### config.mk
export PLATFORM = ihp-sg13g2
export DESIGN_NAME = streaming_tree_accumulator
export DESIGN_NICKNAME = d
export VERILOG_FILES = /design/src/rtl/accum_pkg.sv /design/src/rtl/adder_tree_level.sv /design/src/rtl/streaming_tree_accumulator.sv
export SDC_FILE = /design/constraint.sdc
export NUM_CORES = 1
export LEC_CHECK = 0
export BUFFER_PORTS_ARGS = -buffer_cell sg13g2_buf_4
export CAP_MARGIN = 25
export CORE_ASPECT_RATIO = 1.75
export CORE_UTILIZATION = 30
export CTS_CLUSTER_DIAMETER = 50
export DETAILED_ROUTE_END_ITERATION = 6
export PLACE_DENSITY = 0.47
export SLEW_MARGIN = 5
export SYNTH_ARGS = -nofsm -noshare
export SYNTH_HDL_FRONTEND = slang
export SYNTH_SLANG_ARGS = --single-unit
### constraint.sdc
create_clock -name clk -period 2.5 [get_ports clk]
set_input_delay 0.375 -clock clk [delete_from_list [all_inputs] [get_ports clk]]
set_output_delay 0.375 -clock clk [all_outputs]
set_load 0.01 [all_outputs]
### src/rtl/accum_pkg.sv
// Shared helpers for the streaming tree accumulator: tree geometry and the
// saturating/wrapping accumulate step.
package accum_pkg;

    localparam int SAT_W = 64;

    function automatic int tree_depth(input int n);
        int d;
        d = 0;
        for (int k = 0; k < 31; k++) begin
            if ((1 << k) < n) d = k + 1;
        end
        return d;
    endfunction

    function automatic int level_nodes(input int n, input int l);
        return (n + (1 << l) - 1) >> l;
    endfunction

    // Returns {ovf, result}; operands must already lie in the signed w-bit range,
    // so an out-of-range exact sum is the same as the top two bits of a w+1 sum differing.
    function automatic logic [SAT_W:0] sat_add(input logic signed [SAT_W-1:0] a,
                                               input logic signed [SAT_W-1:0] b,
                                               input int w,
                                               input bit sat);
        logic signed [SAT_W-1:0] sum;
        logic signed [SAT_W-1:0] max_v;
        logic signed [SAT_W-1:0] min_v;
        logic signed [SAT_W-1:0] res;
        logic                    ovf;
        sum   = a + b;
        max_v = (64'sd1 <<< (w - 1)) - 64'sd1;
        min_v = -max_v - 64'sd1;
        ovf   = (sum > max_v) || (sum < min_v);
        if (!ovf)
            res = sum;
        else if (sat)
            res = (sum > max_v) ? max_v : min_v;
        else
            res = (sum <<< (SAT_W - w)) >>> (SAT_W - w);
        return {ovf, res};
    endfunction

endpackage

### src/rtl/adder_tree_level.sv
// One registered level of the lane adder tree: adjacent pairs are summed one bit
// wider, an odd leftover lane is sign-extended and registered unchanged.
module adder_tree_level #(
    parameter  int IN_W  = 8,
    parameter  int N_IN  = 2,
    localparam int N_OUT = (N_IN + 1) / 2
) (
    input  logic                        clk,
    input  logic [N_IN-1:0][IN_W-1:0]   i_data,
    output logic [N_OUT-1:0][IN_W:0]    o_data
);

    logic [N_OUT-1:0][IN_W:0] r_sum;

    // Data registers carry no reset; validity travels in the sideband pipe.
    always_ff @(posedge clk) begin
        for (int k = 0; k < N_IN / 2; k++) begin
            r_sum[k] <= {i_data[2*k][IN_W-1], i_data[2*k]}
                      + {i_data[2*k+1][IN_W-1], i_data[2*k+1]};
        end
        if (N_IN % 2 == 1) begin
            r_sum[N_OUT-1] <= {i_data[N_IN-1][IN_W-1], i_data[N_IN-1]};
        end
    end

    assign o_data = r_sum;

endmodule

### src/rtl/streaming_tree_accumulator.sv
// Sums NO_IN signed lanes per beat through a registered adder tree, then accumulates
// beats between first/last into one saturating (or wrapping) frame result.
module streaming_tree_accumulator
    import accum_pkg::*;
#(
    parameter int IN_BITWIDTH  = 8,
    parameter int OUT_BITWIDTH = 16,
    parameter int NO_IN        = 6,
    parameter bit SATURATE     = 1'b1
) (
    input  logic                                clk,
    input  logic                                reset,
    input  logic                                vld_in,
    input  logic                                first_in,
    input  logic                                last_in,
    input  logic [NO_IN-1:0][IN_BITWIDTH-1:0]   data_in,
    output logic                                vld_out,
    output logic [OUT_BITWIDTH-1:0]             data_out,
    output logic                                ovf_out
);

    localparam int D = tree_depth(NO_IN);

    if (NO_IN < 1) begin : g_lanes_check
        $error("streaming_tree_accumulator: NO_IN must be at least 1");
    end
    if (IN_BITWIDTH + D > OUT_BITWIDTH) begin : g_width_check
        $error("streaming_tree_accumulator: IN_BITWIDTH + tree depth exceeds OUT_BITWIDTH");
    end

    logic signed [OUT_BITWIDTH-1:0] w_tree_s;
    logic                           w_t_vld;
    logic                           w_t_first;
    logic                           w_t_last;

    if (D == 0) begin : g_notree
        assign w_tree_s  = OUT_BITWIDTH'($signed(data_in[0]));
        assign w_t_vld   = vld_in;
        assign w_t_first = vld_in & first_in;
        assign w_t_last  = vld_in & last_in;
    end else begin : g_tree
        for (genvar l = 0; l < D; l++) begin : g_lvl
            localparam int LW = IN_BITWIDTH + l;
            localparam int LN = level_nodes(NO_IN, l);
            localparam int LO = level_nodes(NO_IN, l + 1);

            logic [LN-1:0][LW-1:0] w_in;
            logic [LO-1:0][LW:0]   w_out;

            if (l == 0) begin : g_src
                assign w_in = data_in;
            end else begin : g_src
                assign w_in = g_lvl[l-1].w_out;
            end

            adder_tree_level #(
                .IN_W (LW),
                .N_IN (LN)
            ) u_level (
                .clk    (clk),
                .i_data (w_in),
                .o_data (w_out)
            );
        end

        assign w_tree_s = OUT_BITWIDTH'($signed(g_lvl[D-1].w_out[0]));

        logic [D-1:0] r_vld_sr;
        logic [D-1:0] r_first_sr;
        logic [D-1:0] r_last_sr;

        // first/last are qualified on entry so bubbles never carry frame markers.
        always_ff @(posedge clk) begin
            if (reset) begin
                r_vld_sr   <= '0;
                r_first_sr <= '0;
                r_last_sr  <= '0;
            end else begin
                r_vld_sr[0]   <= vld_in;
                r_first_sr[0] <= vld_in & first_in;
                r_last_sr[0]  <= vld_in & last_in;
                for (int i = 1; i < D; i++) begin
                    r_vld_sr[i]   <= r_vld_sr[i-1];
                    r_first_sr[i] <= r_first_sr[i-1];
                    r_last_sr[i]  <= r_last_sr[i-1];
                end
            end
        end

        assign w_t_vld   = r_vld_sr[D-1];
        assign w_t_first = r_first_sr[D-1];
        assign w_t_last  = r_last_sr[D-1];
    end

    logic signed [OUT_BITWIDTH-1:0] r_acc;
    logic                           r_ovf;
    logic                           r_vld_out;
    logic [OUT_BITWIDTH-1:0]        r_data_out;
    logic                           r_ovf_out;

    logic [SAT_W:0]                 w_sat;
    logic [SAT_W-1:OUT_BITWIDTH]    w_unused_sat_hi;
    logic signed [OUT_BITWIDTH-1:0] w_acc_next;
    logic                           w_ovf_next;

    assign w_sat           = sat_add(SAT_W'(r_acc), SAT_W'(w_tree_s), OUT_BITWIDTH, SATURATE);
    assign w_unused_sat_hi = w_sat[SAT_W-1:OUT_BITWIDTH];

    always_comb begin
        w_acc_next = r_acc;
        w_ovf_next = r_ovf;
        if (w_t_first) begin
            w_acc_next = w_tree_s;
            w_ovf_next = 1'b0;
        end else begin
            w_acc_next = w_sat[OUT_BITWIDTH-1:0];
            w_ovf_next = r_ovf | w_sat[SAT_W];
        end
    end

    // A last beat publishes the frame and leaves the accumulator empty for whatever follows.
    always_ff @(posedge clk) begin
        if (reset) begin
            r_acc      <= '0;
            r_ovf      <= 1'b0;
            r_vld_out  <= 1'b0;
            r_data_out <= '0;
            r_ovf_out  <= 1'b0;
        end else begin
            r_vld_out <= 1'b0;
            if (w_t_vld) begin
                if (w_t_last) begin
                    r_data_out <= w_acc_next;
                    r_ovf_out  <= w_ovf_next;
                    r_vld_out  <= 1'b1;
                    r_acc      <= '0;
                    r_ovf      <= 1'b0;
                end else begin
                    r_acc <= w_acc_next;
                    r_ovf <= w_ovf_next;
                end
            end
        end
    end

    assign vld_out  = r_vld_out;
    assign data_out = r_data_out;
    assign ovf_out  = r_ovf_out;

endmodule

==> flow_summary.toml, run 1 <==
[outcome]
outcome = "complete, but fails checks"
failed_checks = "fanout limit"

[clock_network]
postCtsSetupRepairBufs = 0
clock-sinks = 101
holdBufCountCts = 0
cts_max_path_buffers = 2
root_buffer = "sg13g2_buf_8"
clk_transition_reported_paths_ns = 0.03
cts_made_buffers = 17
cts_resized = 0
cts-htree-levels = 4
clock_tree_from_tritoncts = "done"
insertion_delay_ns = 0.30

[timing]
worstMarginPinSlew_ns = 0.4070
worst_clock_skew_ns = 0.008975
timing.final.setup_violations = 0
pins_over_their_fanout_limit = 1
fin_crit_sh_pct = 84.88
whs_ns = 0.1912
final-max-slew-violation-count = 0
relSlewSlack_pct = 83.77
max_freq_ghz = 0.4713
tns_ns = 0
period_minus_slack_ns = 2.122
hold_violations = 0
grt_setup_unrepaired = "no"

[yosys]
syn-cell-area_um2 = 10470
post_synthesis_share_of_cell_area_spent_on_and_or_nand_and_nor_gates_pct = 21.60
share_of_synthesized_area_occupied_by_flip_flops_and_latches_pct = 47.24
synth_flop_type = "sg13g2_dfrbpq_1"
synth_compound_area_share_pct = 13.07
synth.area.top_cells = "sg13g2_dfrbpq_1, sg13g2_xnor2_1, sg13g2_nand2_1"
synth_mux_area_share_pct = 1.386
mean_post_synth_cell_area_um2 = 16.02
synth_largest_area_cell = "sg13g2_dfrbpq_1"
synth_commonest_cells = "sg13g2_dfrbpq_1, sg13g2_nand2_1, sg13g2_nor2_1"
ys.warnings.count = 1
netlist.area_leader.share_pct = 47.24
post-synth-top-count-cell = "sg13g2_dfrbpq_1"
combinational_family_with_the_most_area_after_synthesis = "simple AND/OR/NAND/NOR gates"
synth_cell_type_count = 37
mapped_cells = 654
synthesized_area_fraction_occupied_by_xor_and_xnor_cells_pct = 12.20
synth-seq-cells = 101

[cells_and_area]
layout-area-overhead-vs-synth_pct = 22.83
fillCellCount = 2208
n_antenna_cell = 0
multi_input_area_um2 = 5055
final-seq-area_um2 = 4948
post_route_cells_drive_above_1_share_pct = 11.61
nNetsFinal = 888

[drt]
routed_via_density = 5.493
metal3_length_mm = 7.189
drt-metal2-wl_mm = 11.00
detail_route.drc_violations = 0
drt-initial-drc-count = 212
vias = 4636
detail-route-antenna-nets = 0
routed_wirelength_mm = 18.70
routed_wire_length_per_instance_um = 22.16
metal4_length_um = 510
drtPass1Iterations = 4

[global_route]
pin_count_of_the_biggest_net_entering_global_routing = 17
groute.usage.overall_pct = 5.226
grt_overflow_total = 0
grt_pass1_wl_mm = 29.55
grt_pass1_vias = 4632
antenna_violations_before_repair = 0

[worst_setup_path]
worst-setup-path-type = "reg -> reg"
worstPathRequired_ns = 2.67
worstSetupStartpointType = "flop"
path_cells = "a22oi_1 -> o21ai_1 -> a221oi_1 -> o21ai_1 -> o21ai_1 -> or2_2 -> mux2_1 -> mux2_1 -> nor3_2 -> o21ai_1"
cp_num_cells = 10
crit_buf_inv = 0
cpMaxStageDelayCell = "sg13g2_o21ai_1"
timing.critical_path.mode_cell = "sg13g2_o21ai_1"
longest_individual_stage_delay_on_the_worst_path_ns = 0.36
critical_path.max_fanout = 7
worst_path_dominant_cell_family = "compound AO/OA/AOI/OAI gates"
cp_endpoint_kind = "flop"
rr_worst_depth = 10
critPathArrivalTime_ns = 2.30

[power]
power.share.sequential_pct = 52.7
comb_power_share_pct = 19.0
power-per-cell-area_nw_per_um2 = 402.8
cellInternalPower_mw = 4.012
power.ir.vdd_worst_uv = 3922
power.share.switching_pct = 22.55
clockPowerShare_pct = 28.3
p_sw_mw = 1.168
leakagePower_nw = 1421

[die]
die_height_um = 282.2
die_area_um2 = 49740
top_level_ports = 71
rows = 65
nWellTaps = 0
starting_density_of_the_core_pct = 30.31
fp.coreArea_um2 = 34560
fp.dieW_um = 176.3

[flow_run]
max-cap-violations = 0

[min_path]
hold_class = "reg -> reg"
min_delay_path_depth = 0

[placed_design]
place_hpwl_mm = 15.10
routabilityCongestion = 0.5401
port_buffers = 70
[cells in the final DEF, fill, tap and decap left out, drive strengths merged]
| master | n |
|---|---|
| a21o | 16 |
| a21oi | 36 |
| a221oi | 9 |
| a22oi | 16 |
| and2 | 13 |
| and3 | 5 |
| buf | 113 |
| dfrbpq | 101 |
| inv | 32 |
| mux2 | 8 |
| nand2 | 75 |
| nand2b | 6 |
| nand3 | 15 |
| nand3b | 4 |
| nand4 | 6 |
| nor2 | 71 |
| nor2b | 13 |
| nor3 | 32 |
| nor4 | 6 |
| o21ai | 59 |
| or2 | 13 |
| or3 | 3 |
| or4 | 3 |
| tiehi | 101 |
| xnor2 | 64 |
| xor2 | 24 |
[logic make-up after synthesis]
kind of cell / Yosys count
buffers and inverters: 55
multiplexers: 8
XOR/XNOR: 88
AO/OA/AOI/OAI: 136
other: 1
AND/OR/NAND/NOR: 265
flip-flops: 101
[through the flow]
stage	setup slack [ns]	std cells	area (um^2)	power (mW)	utilization [%]
6_report	0.3781	844	12870	5.182	37.23
5_1_grt	0.2188	844	12870	5.438	37.23
4_1_cts	0.3756	844	12870	5.229	37.23
3_5_place_dp	0.4059	816	12060	3.732	34.89
3_3_place_gp	0.4627	816	12060	3.706	34.89
2_1_floorplan	0.8000	754	11200	3.514	-
[per-layer routing]
metal / vias up / share of wire [%] / GRT usage (%)
Metal1: 2565 / - / -
Metal5: - / 0 / 0
Metal2: 1990 / 59 / 14.12
Metal3: 81 / 38 / 7.279
Metal4: 0 / 2.7 / 0.2408
[final cells by class]
cell class                 instances  share of cell area [%]
multi-input combinational        497                   39.29
sequential                       101                   38.46
timing repair buffer              96                   9.378
clock buffer                      17                   5.824
tie                              101                   5.697
inverter                          21                  0.8884
clock inverter                    11                  0.4654
[final timing paths]
check	slack, ns	startpoint	endpoint
max	0.38	r_acc[0]	data_out[12]
min	0.19	g_tree.g_lvl[0].u_level.o_data[22]	g_tree.g_lvl[1].u_level.o_data[14]
max reg2reg	0.38	r_acc[0]	data_out[12]
min reg2reg	0.19	g_tree.g_lvl[0].u_level.o_data[22]	g_tree.g_lvl[1].u_level.o_data[14]
[state kept, by name, indices dropped and copies added, names as in the netlist]
signal and cells:
g_tree.r_first_sr 3, g_tree.r_last_sr 3, r_acc 16, data_out 16, g_tree.r_vld_sr 3, ovf_out 1
vld_out 1, g_tree.g_lvl.u_level.o_data 57, r_ovf 1
[power by group through the flow]
stage          clock (mW)  combinational, mW  sequential [mW]
2_1_floorplan           0              0.829             2.68
3_3_place_gp            0              0.966             2.74
3_5_place_dp            0              0.984             2.75
4_1_cts              1.51              0.987             2.73
5_1_grt              1.58               1.10             2.76
6_report             1.47              0.986             2.73
Power figures use the tool's default switching activity.
==> inputs of run 2 (changes only) <==
--- a/config.mk
+++ b/config.mk
@@ -11,7 +11,7 @@
 export CORE_UTILIZATION = 30
 export CTS_CLUSTER_DIAMETER = 50
 export DETAILED_ROUTE_END_ITERATION = 6
-export PLACE_DENSITY = 0.47
+export PLACE_DENSITY = 0.48
 export SLEW_MARGIN = 5
 export SYNTH_ARGS = -nofsm -noshare
 export SYNTH_HDL_FRONTEND = slang
==> constraint.sdc (replaced) <==
create_clock -name clk -period 1.8 [get_ports clk]
set_input_delay 0.27 -clock clk [delete_from_list [all_inputs] [get_ports clk]]
set_output_delay 0.27 -clock clk [all_outputs]
set_load 0.01 [all_outputs]
==> run 2 against run 1 <==
The run ends with fanout limit, setup timing unresolved. Combinational power up 74%. Sequential power rose by 38%. Via count is 8.8% higher. Clock power rose by 39%. Global-route usage increased by 0.21 points. Critical path type unchanged. Largest power group unchanged.
==> flow_summary.toml, run 2 (same netlist as run 1, synthesis figures left out) <==
[placed_design]
port_buffers = 70
post_dp_cell_area_um2 = 12480
place_hpwl_mm = 15.51
routabilityCongestion = 0.5291

[drt]
metal4_length_um = 983
drtPass1Iterations = 4
routed_wirelength_mm = 19.77
detail_route.drc_violations = 0
drt-metal2-wl_mm = 11.35
vias = 5046
metal3_length_mm = 7.430
routed_wire_length_per_instance_um = 21.31
routed_via_density = 5.438
drt-initial-drc-count = 279
detail-route-antenna-nets = 0

[die]
rows = 65
die_height_um = 282.2
top_level_ports = 71
fp.dieW_um = 176.3
nWellTaps = 0
starting_density_of_the_core_pct = 30.31
die_area_um2 = 49740
fp.coreArea_um2 = 34560

[worst_setup_path]
cpMaxStageDelayCell = "sg13g2_nor4_1"
worst-setup-path-type = "reg -> reg"
worstPathRequired_ns = 1.98
cp-startpoint = "r_acc[1]"
critPathArrivalTime_ns = 2.11
r2r-start = "r_acc[1]"
path_cells = "a22oi_1 -> o21ai_1 -> a221oi_1 -> buf_2 -> buf_1 -> nor2_2 -> o21ai_1 -> buf_2 -> nor4_1 -> mux2_1 -> a221oi_1 -> nand2b_1 -> a21oi_1"
longest_individual_stage_delay_on_the_worst_path_ns = 0.25
critical_path.max_fanout = 3
cp_endpoint_kind = "flop"
worstSetupStartpointType = "flop"

[global_route]
grt_pass1_vias = 4905
grt_pass1_wl_mm = 30.95
grt_overflow_total = 0
groute.layer.metal4.usage_pct = 0.2141
gr-usage-metal2_pct = 15.02
grt.busiest_layer = "Metal2"
antenna_violations_before_repair = 0
pin_count_of_the_biggest_net_entering_global_routing = 17
metal3_usage_pct = 7.321
groute.usage.overall_pct = 5.431

[min_path]
timing.hold.worst.start = "last_in"
hold_class = "in -> reg"

[cells_and_area]
largest_register_ffs = 57
most_common_library_cell_in_the_layout_ignoring_fill_and_taps = "sg13g2_tiehi"
final_core_util_pct = 39.71
layout-area-overhead-vs-synth_pct = 31.01
final_cell_mix = "sg13g2_tiehi, sg13g2_dfrbpq_1, sg13g2_buf_1, sg13g2_buf_4, sg13g2_nand2_1"
final-seq-area_um2 = 4957
post_route_cells_drive_above_1_share_pct = 15.73
multi_input_area_um2 = 5178
n_antenna_cell = 0
fillCellCount = 2202
nNetsFinal = 972
fin_area_um2 = 13720

[timing]
relSlewSlack_pct = 89.87
worst_clock_skew_ns = 0.01468
pins_over_their_fanout_limit = 1
max_freq_ghz = 0.5179
worstMarginPinSlew_ns = 0.2539
grt_setup_unrepaired = "yes"
timing.final.setup_violations = 12
whs_ns = 0.1116
fin_crit_sh_pct = 107.3
final.setup.worst_slack_ns = -0.1307
tns_ns = -0.6111
final-max-slew-violation-count = 0
hold_violations = 0
period_minus_slack_ns = 1.931

[power]
leakagePower_nw = 1374
power.ir.vdd_worst_uv = 14390
post-layout-total-power_mw = 7.531
power-per-cell-area_nw_per_um2 = 548.8

[clock_network]
cts-htree-levels = 4
cts_max_path_buffers = 2
clk_transition_reported_paths_ns = 0.03
insertion_delay_ns = 0.31
root_buffer = "sg13g2_buf_8"
cts_made_buffers = 17
clock_tree_from_tritoncts = "done"
clock-sinks = 101
holdBufCountCts = 0

[flow_run]
max-cap-violations = 0

[outcome]
failed_checks = "fanout limit, setup timing"
outcome = "complete, but fails checks"
[run 2: cell count changes in the layout (fill, tap and decap cells not counted), sizes merged]
cell,previous run,this run
buf,113,197
[run 2: area by class of cell]
class                           count  share of cell area, %
Tie cell                          101                  5.342
Multi-Input combinational cell    497                  37.74
Timing Repair Buffer              180                  14.07
Inverter                           21                 0.8330
Clock buffer                       17                  5.461
Clock inverter                     11                 0.4363
Sequential cell                   101                  36.12
[run 2: critical path, delay by kind of cell, from the launching register on]
family	cells	cell delay, ns
flip-flops	1	0.19
AND/OR/NAND/NOR	3	0.42
buffers and inverters	3	0.31
AO/OA/AOI/OAI	6	0.68
multiplexers	1	0.22
[run 2: worst paths after layout]
check / slack, ns / depth (start not counted) / end
max: -0.13 / 13 / r_acc[14]
min: 0.11 / 2 / g_tree.r_last_sr[0]
min reg2reg: 0.19 / 0 / g_tree.g_lvl[1].u_level.o_data[13]
max reg2reg: -0.13 / 13 / r_acc[14]
[run 2: power by group]
group	switching, mW	total [mW]	internal, mW
sequential	0.200	3.76	3.56
combinational	0.858	1.72	0.866
clock	0.692	2.04	1.35
total	1.75	7.53	5.78
[run 2: routing by layer]
| layer | up-vias | share of wire [%] |
|---|---|---|
| Metal3 | 141 | 38 |
| Metal5 | - | 0.035 |
| Metal1 | 2734 | - |
| Metal2 | 2169 | 57 |
| Metal4 | 2 | 5.0 |
[run 2: what timing repair did]
action,CTS,global route
setup buffers,14,14
pin swaps,22,56
gates resized for setup,10,33
endpoints found under the hold margin,0,0
setup endpoints to repair,25,38
[run 2: metrics by stage]
step,setup WS [ns],instances
CTS,-0.06168,914
finish,-0.1307,928
floorplan,0.09996,754
global route,-0.2389,928
global placement,-0.07497,872
detailed placement,-0.1130,872
